==> config.mk <==
export PLATFORM = asap7
export DESIGN_NAME = matmul_apb_slave
export DESIGN_NICKNAME = d
export VERILOG_FILES = /design/src/rtl/matmul_pkg.sv /design/src/rtl/matmul_apb_regbank.sv /design/src/rtl/matmul_apb_slave.sv
export SDC_FILE = /design/constraint.sdc
export NUM_CORES = 1
export LEC_CHECK = 0
export BUFFER_PORTS_ARGS = -buffer_cell BUFx2_ASAP7_75t_R
export CORE_MARGIN = 1.2
export CORE_UTILIZATION = 56
export CORNER = BC
export CTS_BUF_LIST = BUFx16f_ASAP7_75t_R
export CTS_CLUSTER_SIZE = 28
export DETAILED_ROUTE_END_ITERATION = 8
export GPL_TIMING_DRIVEN = 0
export PLACE_DENSITY_LB_ADDON = 0.3
export RECOVER_POWER = 50
export SLEW_MARGIN = 20
export SYNTH_ARGS = -nofsm -noshare
export SYNTH_HDL_FRONTEND = slang
export SYNTH_HIERARCHICAL = 1
export SYNTH_MINIMUM_KEEP_SIZE = 0
export SYNTH_SLANG_ARGS = --single-unit
==> constraint.sdc <==
# times in ps, capacitances in fF
create_clock -name clk_i -period 290 [get_ports clk_i]
set_clock_uncertainty 15 [all_clocks]
set_input_delay 14.5 -clock clk_i [delete_from_list [all_inputs] [get_ports clk_i]]
set_output_delay 14.5 -clock clk_i [all_outputs]
set_load 1 [all_outputs]
==> src/rtl/matmul_pkg.sv <==
// Shared constants for the matmul APB front-end: bus geometry, region map,
// control-field layout and the APB FSM state type.
package matmul_pkg;

  localparam int unsigned DATA_WIDTH  = 8;
  localparam int unsigned BUS_WIDTH   = 32;
  localparam int unsigned MAX_DIM     = BUS_WIDTH / DATA_WIDTH;
  localparam int unsigned ADDR_WIDTH  = 16;
  localparam int unsigned SP_NTARGETS = 4;

  localparam logic [4:0] REG_CONTROL   = 5'h00;
  localparam logic [4:0] REG_OPERAND_A = 5'h04;
  localparam logic [4:0] REG_OPERAND_B = 5'h08;
  localparam logic [4:0] REG_FLAGS     = 5'h0C;
  localparam logic [4:0] REG_SP0       = 5'h10;
  localparam logic [4:0] REG_SP1       = 5'h14;
  localparam logic [4:0] REG_SP2       = 5'h18;
  localparam logic [4:0] REG_SP3       = 5'h1C;

  // bit0 is the self-clearing start request; mode/target/n/k/m live in [13:1]
  localparam int unsigned CTRL_WIDTH     = 16;
  localparam int unsigned CTRL_START_BIT = 0;
  localparam int unsigned CTRL_FIELD_LSB = 1;
  localparam int unsigned CTRL_FIELD_MSB = 13;
  localparam logic [CTRL_WIDTH-1:0] CTRL_STORE_MASK =
    ((16'h1 << (CTRL_FIELD_MSB + 1)) - 16'h1) & ~((16'h1 << CTRL_FIELD_LSB) - 16'h1);

  typedef enum logic [1:0] {
    ST_IDLE,
    ST_ACCESS,
    ST_SP_WAIT
  } apb_state_t;

endpackage

==> src/rtl/matmul_apb_regbank.sv <==
// Byte-strobed MAX_DIM x BUS_WIDTH register array holding one operand matrix,
// exposed both as a flat vector and as a single selected row.
module matmul_apb_regbank #(
  parameter int unsigned DATA_WIDTH = 8,
  parameter int unsigned BUS_WIDTH  = 32,
  parameter int unsigned MAX_DIM    = 4
) (
  input  logic                         clk_i,
  input  logic                         rst_i,
  input  logic                         we_i,
  input  logic [$clog2(MAX_DIM)-1:0]   line_i,
  input  logic [BUS_WIDTH/DATA_WIDTH-1:0] strb_i,
  input  logic [BUS_WIDTH-1:0]         wdata_i,
  output logic [BUS_WIDTH-1:0]         rdata_o,
  output logic [BUS_WIDTH*MAX_DIM-1:0] flat_o
);

  localparam int unsigned ROW_W  = $clog2(MAX_DIM);
  localparam int unsigned NLANES = BUS_WIDTH / DATA_WIDTH;

  logic [BUS_WIDTH-1:0] row [MAX_DIM];

  for (genvar r = 0; r < MAX_DIM; r++) begin : g_row
    for (genvar b = 0; b < NLANES; b++) begin : g_lane
      logic [DATA_WIDTH-1:0] lane_q;
      always_ff @(posedge clk_i or posedge rst_i) begin
        if (rst_i) begin
          lane_q <= '0;
        end else if (we_i && strb_i[b] && (line_i == ROW_W'(r))) begin
          lane_q <= wdata_i[b*DATA_WIDTH +: DATA_WIDTH];
        end
      end
      assign flat_o[r*BUS_WIDTH + b*DATA_WIDTH +: DATA_WIDTH] = lane_q;
    end
    assign row[r] = flat_o[r*BUS_WIDTH +: BUS_WIDTH];
  end

  assign rdata_o = row[line_i];

endmodule

==> src/rtl/matmul_apb_slave.sv <==
// APB3 slave front-end of the matmul accelerator: operand/control registers,
// start pulse and one-wait-state scratchpad reads.
// Define MATMUL_APB_ERR_EN to drive pslverr_o; otherwise errors are silent.
module matmul_apb_slave
  import matmul_pkg::*;
#(
  parameter int unsigned DATA_WIDTH  = matmul_pkg::DATA_WIDTH,
  parameter int unsigned BUS_WIDTH   = matmul_pkg::BUS_WIDTH,
  parameter int unsigned MAX_DIM     = BUS_WIDTH / DATA_WIDTH,
  parameter int unsigned ADDR_WIDTH  = matmul_pkg::ADDR_WIDTH,
  parameter int unsigned SP_NTARGETS = matmul_pkg::SP_NTARGETS
) (
  input  logic                               clk_i,
  input  logic                               rst_i,
  input  logic                               psel_i,
  input  logic                               penable_i,
  input  logic                               pwrite_i,
  input  logic [MAX_DIM-1:0]                 pstrb_i,
  input  logic [ADDR_WIDTH-1:0]              paddr_i,
  input  logic [BUS_WIDTH-1:0]               pwdata_i,
  output logic [BUS_WIDTH-1:0]               prdata_o,
  output logic                               pready_o,
  output logic                               pslverr_o,
  output logic [BUS_WIDTH*MAX_DIM-1:0]       a_rows_o,
  output logic [BUS_WIDTH*MAX_DIM-1:0]       b_cols_o,
  output logic [15:0]                        control_o,
  output logic                               start_o,
  input  logic                               busy_i,
  input  logic [MAX_DIM*MAX_DIM-1:0]         flags_i,
  output logic                               sp_rd_en_o,
  output logic [$clog2(SP_NTARGETS)-1:0]     sp_rd_sel_o,
  output logic [2*$clog2(MAX_DIM)-1:0]       sp_rd_addr_o,
  input  logic [BUS_WIDTH-1:0]               sp_rd_data_i
);

  localparam int unsigned LINE_W = ADDR_WIDTH - 5;
  localparam int unsigned ROW_W  = $clog2(MAX_DIM);
  localparam int unsigned SPA_W  = 2 * ROW_W;
  localparam int unsigned SEL_W  = $clog2(SP_NTARGETS);
  localparam logic [LINE_W-1:0] OP_LINES = LINE_W'(MAX_DIM);
  localparam logic [LINE_W-1:0] SP_LINES = LINE_W'(MAX_DIM * MAX_DIM);

  apb_state_t state_q, state_d;
  logic [15:0] ctrl_q, ctrl_d;
  logic        start_q, start_d;

  logic [4:0]        region;
  logic [LINE_W-1:0] line;
  logic is_ctrl, is_a, is_b, is_flags, is_sp, line_ok, err;
  logic wr_a, wr_b, wr_ctrl;
  logic [BUS_WIDTH-1:0] a_rd, b_rd, rd_mux;

  assign region   = paddr_i[4:0];
  assign line     = paddr_i[ADDR_WIDTH-1:5];
  assign is_ctrl  = (region == REG_CONTROL);
  assign is_a     = (region == REG_OPERAND_A);
  assign is_b     = (region == REG_OPERAND_B);
  assign is_flags = (region == REG_FLAGS);
  assign is_sp    = (region == REG_SP0) || (region == REG_SP1) ||
                    (region == REG_SP2) || (region == REG_SP3);

  always_comb begin
    line_ok = 1'b1;
    if (is_a || is_b) begin
      line_ok = (line < OP_LINES);
    end else if (is_sp) begin
      line_ok = (line < SP_LINES);
    end
  end

  // busy_i is sampled in the ACCESS cycle itself, so a start write racing a
  // rising busy is rejected
  assign err = !(is_ctrl || is_a || is_b || is_flags || is_sp) || !line_ok ||
               (pwrite_i && (is_flags || is_sp)) ||
               (pwrite_i && busy_i && (is_ctrl || is_a || is_b));

  always_comb begin
    rd_mux = '0;
    if (is_ctrl) begin
      rd_mux = BUS_WIDTH'(ctrl_q);
    end else if (is_a) begin
      rd_mux = a_rd;
    end else if (is_b) begin
      rd_mux = b_rd;
    end else if (is_flags) begin
      rd_mux = BUS_WIDTH'(flags_i);
    end
  end

  always_comb begin
    state_d    = state_q;
    pready_o   = 1'b0;
    pslverr_o  = 1'b0;
    prdata_o   = '0;
    sp_rd_en_o = 1'b0;
    wr_a       = 1'b0;
    wr_b       = 1'b0;
    wr_ctrl    = 1'b0;
    unique case (state_q)
      ST_IDLE: begin
        if (psel_i && !penable_i) state_d = ST_ACCESS;
      end
      ST_ACCESS: begin
        state_d = ST_IDLE;
        if (psel_i) begin
          if (is_sp && !pwrite_i && !err) begin
            sp_rd_en_o = 1'b1;
            state_d    = ST_SP_WAIT;
          end else begin
            pready_o = 1'b1;
`ifdef MATMUL_APB_ERR_EN
            pslverr_o = err;
`endif
            if (!err) begin
              if (pwrite_i) begin
                wr_ctrl = is_ctrl;
                wr_a    = is_a;
                wr_b    = is_b;
              end else begin
                prdata_o = rd_mux;
              end
            end
          end
        end
      end
      ST_SP_WAIT: begin
        state_d = ST_IDLE;
        if (psel_i) begin
          pready_o = 1'b1;
          prdata_o = sp_rd_data_i;
        end
      end
      default: state_d = ST_IDLE;
    endcase
  end

  always_comb begin
    ctrl_d = ctrl_q;
    if (wr_ctrl) begin
      if (pstrb_i[0]) ctrl_d[7:0]  = pwdata_i[7:0];
      if (pstrb_i[1]) ctrl_d[15:8] = pwdata_i[15:8];
      ctrl_d = ctrl_d & CTRL_STORE_MASK;
    end
    start_d = wr_ctrl && pstrb_i[0] && pwdata_i[CTRL_START_BIT];
  end

  always_ff @(posedge clk_i or posedge rst_i) begin
    if (rst_i) begin
      state_q <= ST_IDLE;
      ctrl_q  <= '0;
      start_q <= 1'b0;
    end else begin
      state_q <= state_d;
      ctrl_q  <= ctrl_d;
      start_q <= start_d;
    end
  end

  assign control_o    = ctrl_q;
  assign start_o      = start_q;
  assign sp_rd_sel_o  = paddr_i[2 +: SEL_W];
  assign sp_rd_addr_o = line[SPA_W-1:0];

  matmul_apb_regbank #(
    .DATA_WIDTH(DATA_WIDTH),
    .BUS_WIDTH (BUS_WIDTH),
    .MAX_DIM   (MAX_DIM)
  ) u_bank_a (
    .clk_i  (clk_i),
    .rst_i  (rst_i),
    .we_i   (wr_a),
    .line_i (line[ROW_W-1:0]),
    .strb_i (pstrb_i),
    .wdata_i(pwdata_i),
    .rdata_o(a_rd),
    .flat_o (a_rows_o)
  );

  matmul_apb_regbank #(
    .DATA_WIDTH(DATA_WIDTH),
    .BUS_WIDTH (BUS_WIDTH),
    .MAX_DIM   (MAX_DIM)
  ) u_bank_b (
    .clk_i  (clk_i),
    .rst_i  (rst_i),
    .we_i   (wr_b),
    .line_i (line[ROW_W-1:0]),
    .strb_i (pstrb_i),
    .wdata_i(pwdata_i),
    .rdata_o(b_rd),
    .flat_o (b_cols_o)
  );

endmodule

After elaboration in Yosys (flattened, before gate mapping)
Cells that the tools add are included.
{"block": "op_classes", "n_eq_ne": 13, "bitwise_logic": 1, "n_reduce_logical": 70, "mux": 44, "n_lt_le_gt_ge": 3}
{"cell": "$mux 32", "count": 12}
{"cell": "$bmux 32 s2", "count": 2}
{"cell": "$pmux 32 s2", "count": 1}
{"cell": "$logic_and 1x1->1", "count": 48}
{"cell": "$mux 1", "count": 23}
{"cell": "$eq 5x5->1 const B", "count": 4}
{"cell": "$mux 16", "count": 1}
{"cell": "$logic_or 1x1->1", "count": 12}
{"cell": "$lt 11x3->1 const B", "count": 1}
{"cell": "$lt 11x5->1 const B", "count": 1}
{"cell": "$eq 5x4->1 const B", "count": 2}
{"cell": "$eq 2x2->1 const B", "count": 3}
{"cell": "$mux 2", "count": 3}
{"cell": "$eq 5x3->1 const B", "count": 1}
{"cell": "$logic_not 1->1", "count": 5}
{"cell": "$logic_not 5->1", "count": 1}
{"cell": "$eq 2x1->1 const B", "count": 2}
{"cell": "$logic_not 2->1", "count": 2}
{"cell": "$pmux 2 s2", "count": 1}
{"cell": "$reduce_and 2->1", "count": 2}
{"cell": "$ge 3x3->1 const B", "count": 1}
{"cell": "$not 2->3", "count": 1}
{"cell": "$ne 2x2->1 const B", "count": 1}
{"cell": "$pmux 1 s2", "count": 1}
{"block": "totals", "elab_cells": 167, "reg_bits": 272, "output_inout_bits": 314, "in_bits": 106}

Longest topological paths before layout
Gate-level depths: netlist of the first run.
{"block": "logic_depth", "ltp_word": 17, "ltp_mapped": 10, "mapped_depth_nobuf": 7}

Cells and area by module
The synthesis of the first run kept the hierarchy.
{"mod": "matmul_apb_regbank", "seq_area_each_um2": 48.522, "instances": 2, "area_per_inst_um2": 102.366, "cells_each": 754}
{"mod": "matmul_apb_slave", "seq_area_each_um2": 6.065, "instances": 1, "area_per_inst_um2": 29.947, "cells_each": 256}

Worst setup path before layout of the first run
OpenSTA, ideal clock, no wires.
{"block": "synth_timing", "path_type": "reg2reg", "startpoint": "register state_q[0]", "endpoint": "register u_bank_b.g_row[3].g_lane[1].lane_q[0]", "path_stages_with_launch": 10, "period_less_slack_ps": 251.0, "n_path_buf": 2, "setup_slack_ps": 39.0, "arrival_ps": 221.3, "path_cell_list": "DFFASRHQNx1 INVx1 AND4x1 AND3x1 AND3x1 BUFx6f NAND2x2 BUFx6f NOR2x1 OA21x2"}
{"block": "synth_via", "elab_chain_cells": 4}
{"item": "start: declaration", "line": "matmul_apb_slave.sv:43", "rtl": "apb_state_t state_q, state_d;"}
{"item": "start signal: assignment", "line": "matmul_apb_slave.sv:153", "rtl": "state_q <= state_d;"}
{"item": "$eq 2x1->1", "line": "matmul_apb_slave.sv:99", "rtl": "unique case (state_q)"}
{"item": "$mux 1", "line": "matmul_apb_slave.sv:99"}
{"item": "net wr_b", "line": "matmul_apb_slave.sv:50", "rtl": "logic wr_a, wr_b, wr_ctrl;"}
{"item": "$logic_and 1x1->1 (2 in a row)", "line": "matmul_apb_regbank.sv:29", "rtl": "end else if (we_i && strb_i[b] && (line_i == ROW_W'(r))) begin"}
{"item": "end signal: assignment", "line": "matmul_apb_regbank.sv:30", "rtl": "lane_q <= wdata_i[b*DATA_WIDTH +: DATA_WIDTH];"}
{"item": "end: declaration", "line": "matmul_apb_regbank.sv:25", "rtl": "logic [DATA_WIDTH-1:0] lane_q;"}
The timed path passes the listed nets, and every way through them passes these cells.
A chain may end at the register's enable or synchronous reset.

Worst setup path in the final report of the first run
{"block": "layout_timing", "startpoint": "register state_q[1]", "endpoint": "output port prdata_o[20]"}
{"block": "layout_via", "elab_chain_cells": 2, "elab_cells_between_ends": 3}
{"item": "$eq 2x2->1 / $eq 2x1->1 (equally long branches)", "line": "matmul_apb_slave.sv:99"}
{"item": "$pmux 32 s2 (*)", "line": "matmul_apb_slave.sv:99"}
{"item": "end: declaration", "line": "matmul_apb_slave.sv:21", "rtl": "output logic [BUS_WIDTH-1:0] prdata_o,"}
Mark *: on every way between the ends. The rest lies on a longest branch, timed or not.

==> results of run 1 <==
## logic make-up (layout without fill, tap and decap cells)
| family | count (synthesis) | in the layout |
|---|---|---|
| xor+xnor | 1 | 1 |
| flops | 272 | 272 |
| buf+inv | 437 | 990 |
| simple gates | 521 | 521 |
| compound gates | 529 | 529 |
| other cells | 4 | 276 |
## state kept, by name, summed over array words and instances (netlist names)
register / flops
u_bank_a/g_row.g_lane.lane_q: 128
u_bank_b/g_row.g_lane.lane_q: 128
control_o: 13
state_q: 2
start_o: 1
## timing repair
action	4_1_cts	5_1_grt
setup buffers	1	0
setup endpoints to repair	1	0
hold buffers	114	0
hold endpoints to repair	368	0
## final cells by class
type	instances	area, um^2
well taps	150	4.37
plain buffers	149	13.6
flip-flops and latches	272	103
clock inverters	7	0.467
multi-input cells	1051	105
tie cells	276	12.1
fillers	2251	118
inverters	288	12.7
clock buffers	15	4.81
repair buffers	531	38.7
## layer usage
metal  global-route usage  share of wire
M7                      0        0.00024
M6                      0        0.00036
M5                 0.0581          0.052
M4                 0.0710           0.20
M3                  0.364           0.46
M2                  0.411           0.29
## path summary, 6_finish.rpt
path,slack [ps],to,cells past startpoint
min,1,u_bank_b/g_row[2].g_lane[2].lane_q[7],4
min reg2reg,37,u_bank_a/g_row[3].g_lane[0].lane_q[5],2
min in group asynchronous,15,state_q[1],6
max reg2reg,5,u_bank_b/g_row[3].g_lane[1].lane_q[6],8
max in group asynchronous,67,u_bank_a/g_row[0].g_lane[3].lane_q[1],7
max,-0.1,prdata_o[20],5
## cell usage in the layout (no fill, tap or decap), drive strengths merged, types with 2 or more instances in the layout
cell	n
AND3	22
OA21	269
AND4	45
DFFASRHQN	272
AO22	48
AO21	129
TIEHI	272
NAND2	75
OR2	6
OA211	64
AND2	2
OR3	129
NOR2	94
BUF	695
AO222	3
INV	295
OAI21	13
TIELO	4
OR4	144
## through the flow
step / cells / TNS, ps / instance area [um^2] / hold WS (ps)
global route: 2739 / 0 / 295 / 0.670
global placement: 2597 / -13408 / 281 / 16.1
finish: 2739 / -0.134 / 295 / 1.22
CTS: 2739 / 0 / 296 / 0.227
detailed placement: 2602 / 0 / 283 / 14.8
floorplan: 2036 / 0 / 247 / -1.05
## power by group through the flow
stage,clock [mW],combinational (mW),sequential (mW)
after floorplan,0,0.224,0.806
after global placement,0,0.330,0.806
after detailed placement,0,0.343,0.806
after CTS,0.977,0.380,0.786
after global routing,1.01,0.392,0.784
final,0.993,0.382,0.784
## worst reg2reg max path: cells and delay by family, from the launching register on
kind                   cells  stage delay, ps
AOI/OAI and AO/OA          1              24
buffers and inverters      2              48
DFF                        1              53
and+or+nand+nor            5             124
==> flow_metrics.tcl, run 1 <==
set metrics [dict create \
    status "finished with violations" \
    violations "setup timing" \
    synthAdderAreaFrac 0 \
    cp_top_family "simple AND/OR/NAND/NOR gates" \
    die_x_um 22.9 \
    dr_wl_m4_um 1650 \
    wire_per_inst_um 3.05 \
    overflow 0 \
    cts_root_buffer "BUFx16f" \
    power_frac_comb 0.177 \
    die_y_um 22.9 \
    slew_viol_final 0 \
    slowest_stage "DFFASRHQNx1" \
    ant_nets 0 \
    place_congestion 0.648 \
    synth-seq-area-share 0.439 \
    p_leak_nw 174 \
    path_cells "AND4x1 -> AND4x1 -> BUFx2 -> AO22x1 -> BUFx2" \
    insertion_delay_ps 59 \
    antennaDiodeCount 0 \
    core_region_area_um2 413 \
    required_ps 261 \
    synth_top_cell_area_share 0.439 \
    wl_m3_um 3880 \
    synthSimpleGateAreaFrac 0.213 \
    die_area_um2 523 \
    dr.first_iter.drc_count 735 \
    fmax_mhz 3450 \
    track_usage 0.184 \
    synth-main-ff-cell "DFFASRHQNx1" \
    clk_pin_slew_worst_paths_ps 27 \
    cap_violations 0 \
    finalHoldViolCount 0 \
    ys_top_cells_by_area "DFFASRHQNx1 (44%), OA21x2 (12%), OR4x1 (6.3%)" \
    cts_max_level 1 \
    start_util 0.568 \
    power.internal_mw 1.39 \
    vias 22032 \
    cts_buffers 15 \
    syn_inst 1764 \
    yosys_warnings 34 \
    synth_top_area_cell "DFFASRHQNx1" \
    crit_path_max_fanout 10 \
    crit_arrival_ps 261 \
    fin_nets 2690 \
    critPathLaunch "state_q[1]" \
    p_clk_frac 0.460 \
    synth_xor_area_frac 0.000683 \
    clk_path_buf_depth 3 \
    hold_class "in2reg" \
    worstHoldStart "pstrb_i[2]" \
    swShare 0.355 \
    clock_sinks 272 \
    yosysMostFrequentCell "INVx1" \
    synth_compound_area_frac 0.235 \
    slew_headroom 0.356 \
    yosys-top-cells-count "INVx1 (286), DFFASRHQNx1 (272), OA21x2 (269), OR4x1 (144)" \
    max_stage_delay_ps 53 \
    top_level_ports 420 \
    worstMarginPinSlew_ps 206 \
    synth_comb_area_leader "compound AO/OA/AOI/OAI gates" \
    syn_area_per_cell_um2 0.133 \
    cts_resized 0 \
    grt_max_degree 51 \
    grt_pass1_vias 19217 \
    drc 0 \
    portBuffers 411 \
    final_core_util 0.714 \
    crit_path_end_kind "output port" \
    routed_wl_um 8350 \
    syn-cell-area_um2 235 \
    wl_m2_um 2380 \
    cts_tree "done" \
    detail_route.first_pass.iterations 5 \
    grt_pass1_wl_um 11900 \
    drive_above_1_share 0.416 \
    yosysUniqueCellTypes 36 \
    worst_slack_ps -0.134 \
    path_buf_inv 2 \
    dp_hpwl_um 6300 \
    r2r_start "state_q[1]" \
    switchingPower_mw 0.766 \
    power_mw 2.16 \
    period_share 1.00 \
    finalSetupViolCount 1 \
    crit_type "reg2out" \
    ir_drop_v 0.00525 \
    cp-start-kind "flip-flop" \
    postSynth.asyncResetShare 1.00 \
    rsz0062_at_grt "no" \
    p_seq_frac 0.363 \
    dp_slack_ps 8.12 \
    finalCriticalPeriod_ps 290 \
    area_growth_pct 25.7 \
    ys_ff_latch 272 \
    fp-row-count 75 \
    powerDensity_nw_per_um2 7320 \
    via_per_inst 8.04 \
]
Power figures use the tool's default switching activity.
==> run 2, diff against run 1 <==
--- a/config.mk
+++ b/config.mk
@@ -5,9 +5,10 @@
 export SDC_FILE = /design/constraint.sdc
 export NUM_CORES = 1
 export LEC_CHECK = 0
+export ABC_AREA = 1
 export BUFFER_PORTS_ARGS = -buffer_cell BUFx2_ASAP7_75t_R
 export CORE_MARGIN = 1.2
-export CORE_UTILIZATION = 56
+export CORE_UTILIZATION = 58
 export CORNER = BC
 export CTS_BUF_LIST = BUFx16f_ASAP7_75t_R
 export CTS_CLUSTER_SIZE = 28
==> run 2 against run 1 <==
The flow now finishes without violations; clock power rose by 9%; flip-flop and latch count unchanged; area after synthesis is 25% higher; non-clock buffer count up 72; utilization rose by 1.1 points; total power increased by 6.7%; combinational power is 20% higher; count of clock-buffer cells in the layout increased by 2; sequential power shrank 2%; global-route usage is 1.1 points lower; die area rose by 19%; critical path type is now in2reg; largest cell class unchanged.
==> flow_metrics.tcl, run 2 <==
set metrics [dict create \
    vias 24373 \
    yosysMostFrequentCell "NOR2x1" \
    crit_type "in2reg" \
    power.internal_mw 1.43 \
    slowest_stage "BUFx3" \
    dr.first_iter.drc_count 434 \
    layout_commonest_cell "BUFx2" \
    dp_hpwl_um 7130 \
    worstMarginPinSlew_ps 303 \
    synth-seq-area-share 0.351 \
    track_usage 0.173 \
    area_growth_pct 22.4 \
    start_util 0.592 \
    ir_drop_v 0.00508 \
    hold_class "in2reg" \
    slew_viol_final 0 \
    yosys-top-cells-count "NOR2x1 (397), OAI21x1 (369), INVx1 (365), DFFASRHQNx1 (272), NAND2x1 (170)" \
    max_stage_delay_ps 31 \
    ant_nets 0 \
    p_leak_nw 187 \
    drive_above_1_share 0.272 \
    cts_max_level 1 \
    cp-start-kind "input pin" \
    drc 0 \
    power_mw 2.30 \
    fin_setup_tns_ps 0 \
    portBuffers 412 \
    grt_pass1_wl_um 13200 \
    fmax_mhz 3520 \
    finalHoldViolCount 0 \
    grt_pass1_vias 22200 \
    switchingPower_mw 0.873 \
    synth_top_area_cell "DFFASRHQNx1" \
    post-cts-setup-buffers 0 \
    antennaDiodeCount 0 \
    syn_inst 2227 \
    via_per_inst 7.44 \
    grt_max_degree 46 \
    postSynth.asyncResetShare 1.00 \
    ys_top_cells_by_area "DFFASRHQNx1 (35%), OAI21x1 (15%), NOR2x1 (12%)" \
    detail_route.first_pass.iterations 4 \
    powerDensity_nw_per_um2 6400 \
    synth_top_cell_area_share 0.351 \
    top_level_ports 420 \
    ys_ff_latch 272 \
    crit_path_end_kind "flip-flop" \
    cap_violations 0 \
    dp_slack_ps -29.5 \
    syn_area_per_cell_um2 0.132 \
    place_congestion 0.652 \
    power_frac_comb 0.199 \
    die_x_um 24.9 \
    fin_hold_ws_ps 2.79 \
    cts_tree "done" \
    rsz0062_at_grt "no" \
    wire_per_inst_um 2.78 \
    cts_buffers 16 \
    clk_pin_slew_worst_paths_ps 15 \
    swShare 0.379 \
    required_ps 315 \
    mostFrequentLayoutCells "BUFx2 (645), NOR2x1 (397), OAI21x1 (369)" \
    finalSetupViolCount 0 \
    yosysUniqueCellTypes 31 \
    path_cells "BUFx2 -> INVx2 -> NOR2x1 -> NAND2x1 -> AOI21x1 -> AOI21x1 -> NAND2x1 -> AO21x1 -> BUFx3 -> INVx1 -> AND3x1 -> BUFx3 -> NAND2x2 -> BUFx3 -> NOR3x1 -> BUFx2 -> NOR2x1 -> BUFx2" \
    period_share 0.979 \
    finalCriticalPeriod_ps 284 \
    slew_headroom 0.0538 \
    crit_path_max_fanout 10 \
    yosys_warnings 34 \
    cts_root_buffer "BUFx16f" \
    insertion_delay_ps 56 \
    clock_sinks 272 \
    core_region_area_um2 496 \
    cp_top_family "buffers and inverters" \
    routed_wl_um 9130 \
    p_seq_frac 0.333 \
    synth-main-ff-cell "DFFASRHQNx1" \
    p_clk_frac 0.468 \
    syn-cell-area_um2 294 \
    fin_nets 3212 \
    die_y_um 24.9 \
    fp-row-count 82 \
    status "finished, final reports clean" \
    clk_path_buf_depth 3 \
    worst_slack_ps 6.00 \
    die_area_um2 620 \
    path_buf_inv 8 \
    crit_arrival_ps 309 \
    overflow 0 \
]
==> run 2: worst register-to-register path: stages (launching register included) <==
cell and delay, ps:
DFFASRHQNx1 43, INVx1 14, NOR2x1 13, AND3x1 19
AND3x1 16, BUFx3 20, NAND2x2 26, BUFx3 33
NOR3x1 19, BUFx2 17, NOR2x1 6, BUFx2 13
==> run 2: final timing paths <==
path,start,depth (start not counted),slack (ps),endpoint
min,pwdata_i[7],5,3,u_bank_b/g_row[1].g_lane[0].lane_q[7]
min in group asynchronous,rst_i,5,10,control_o[13]
max reg2reg,state_q[1],11,21,u_bank_b/g_row[2].g_lane[2].lane_q[7]
max,paddr_i[2],18,6,u_bank_b/g_row[2].g_lane[2].lane_q[7]
min reg2reg,control_o[10],3,31,control_o[10]
max in group asynchronous,rst_i,7,24,u_bank_b/g_row[2].g_lane[3].lane_q[4]
==> run 2: what timing repair did <==
action,in CTS,in global routing
gates cloned,0,0
hold buffers,173,0
endpoints found under the hold margin,380,0
resized for setup,2,2
endpoints found under the setup margin,10,12
==> run 2: cells by family after synthesis <==
logic type / count (synthesis) / share of synthesized area
AOI/OAI and AO/OA: 567 / 0.228
buffers and inverters: 549 / 0.112
DFF: 272 / 0.351
other: 4 / 0.000596
and+or+nand+nor: 835 / 0.308
==> run 2: layer usage <==
metal | wire, um | up-vias | GRT usage
M1 | - | 8501 | -
M2 | 2800 | 13180 | 0.388
M3 | 4500 | 2395 | 0.366
M4 | 1480 | 297 | 0.0531
M5 | 340 | 0 | 0.0379
M6 | 0 | 0 | 0
M7 | 0 | - | 0
==> run 2: power groups by stage <==
| stage | logic, mW | registers (mW) | clock network (mW) |
|---|---|---|---|
| final | 0.457 | 0.768 | 1.08 |
| after global routing | 0.471 | 0.766 | 1.11 |
| after CTS | 0.456 | 0.769 | 1.07 |
| after detailed placement | 0.412 | 0.788 | 0 |
| after global placement | 0.398 | 0.787 | 0 |
| after floorplan | 0.273 | 0.787 | 0 |
==> run 2: layout make-up <==
class                      instances  area (um^2)
clock buffer                      17         5.45
inverter                         386         17.5
sequential                       272          103
buffer                           163         15.5
tap                              164         4.78
multi-input combinational       1402          157
timing repair buffer             589         43.2
clock inverter                     9        0.539
tie                              276         12.1
fill                            2671          136
==> run 2: through the flow <==
stage / cells / cell area, um^2 / util
after detailed placement: 3080 / 342 / 0.690
after CTS: 3279 / 361 / 0.727
after global placement: 3075 / 340 / 0.686
after floorplan: 2499 / 306 / -
final: 3278 / 360 / 0.725
after global routing: 3278 / 360 / 0.725
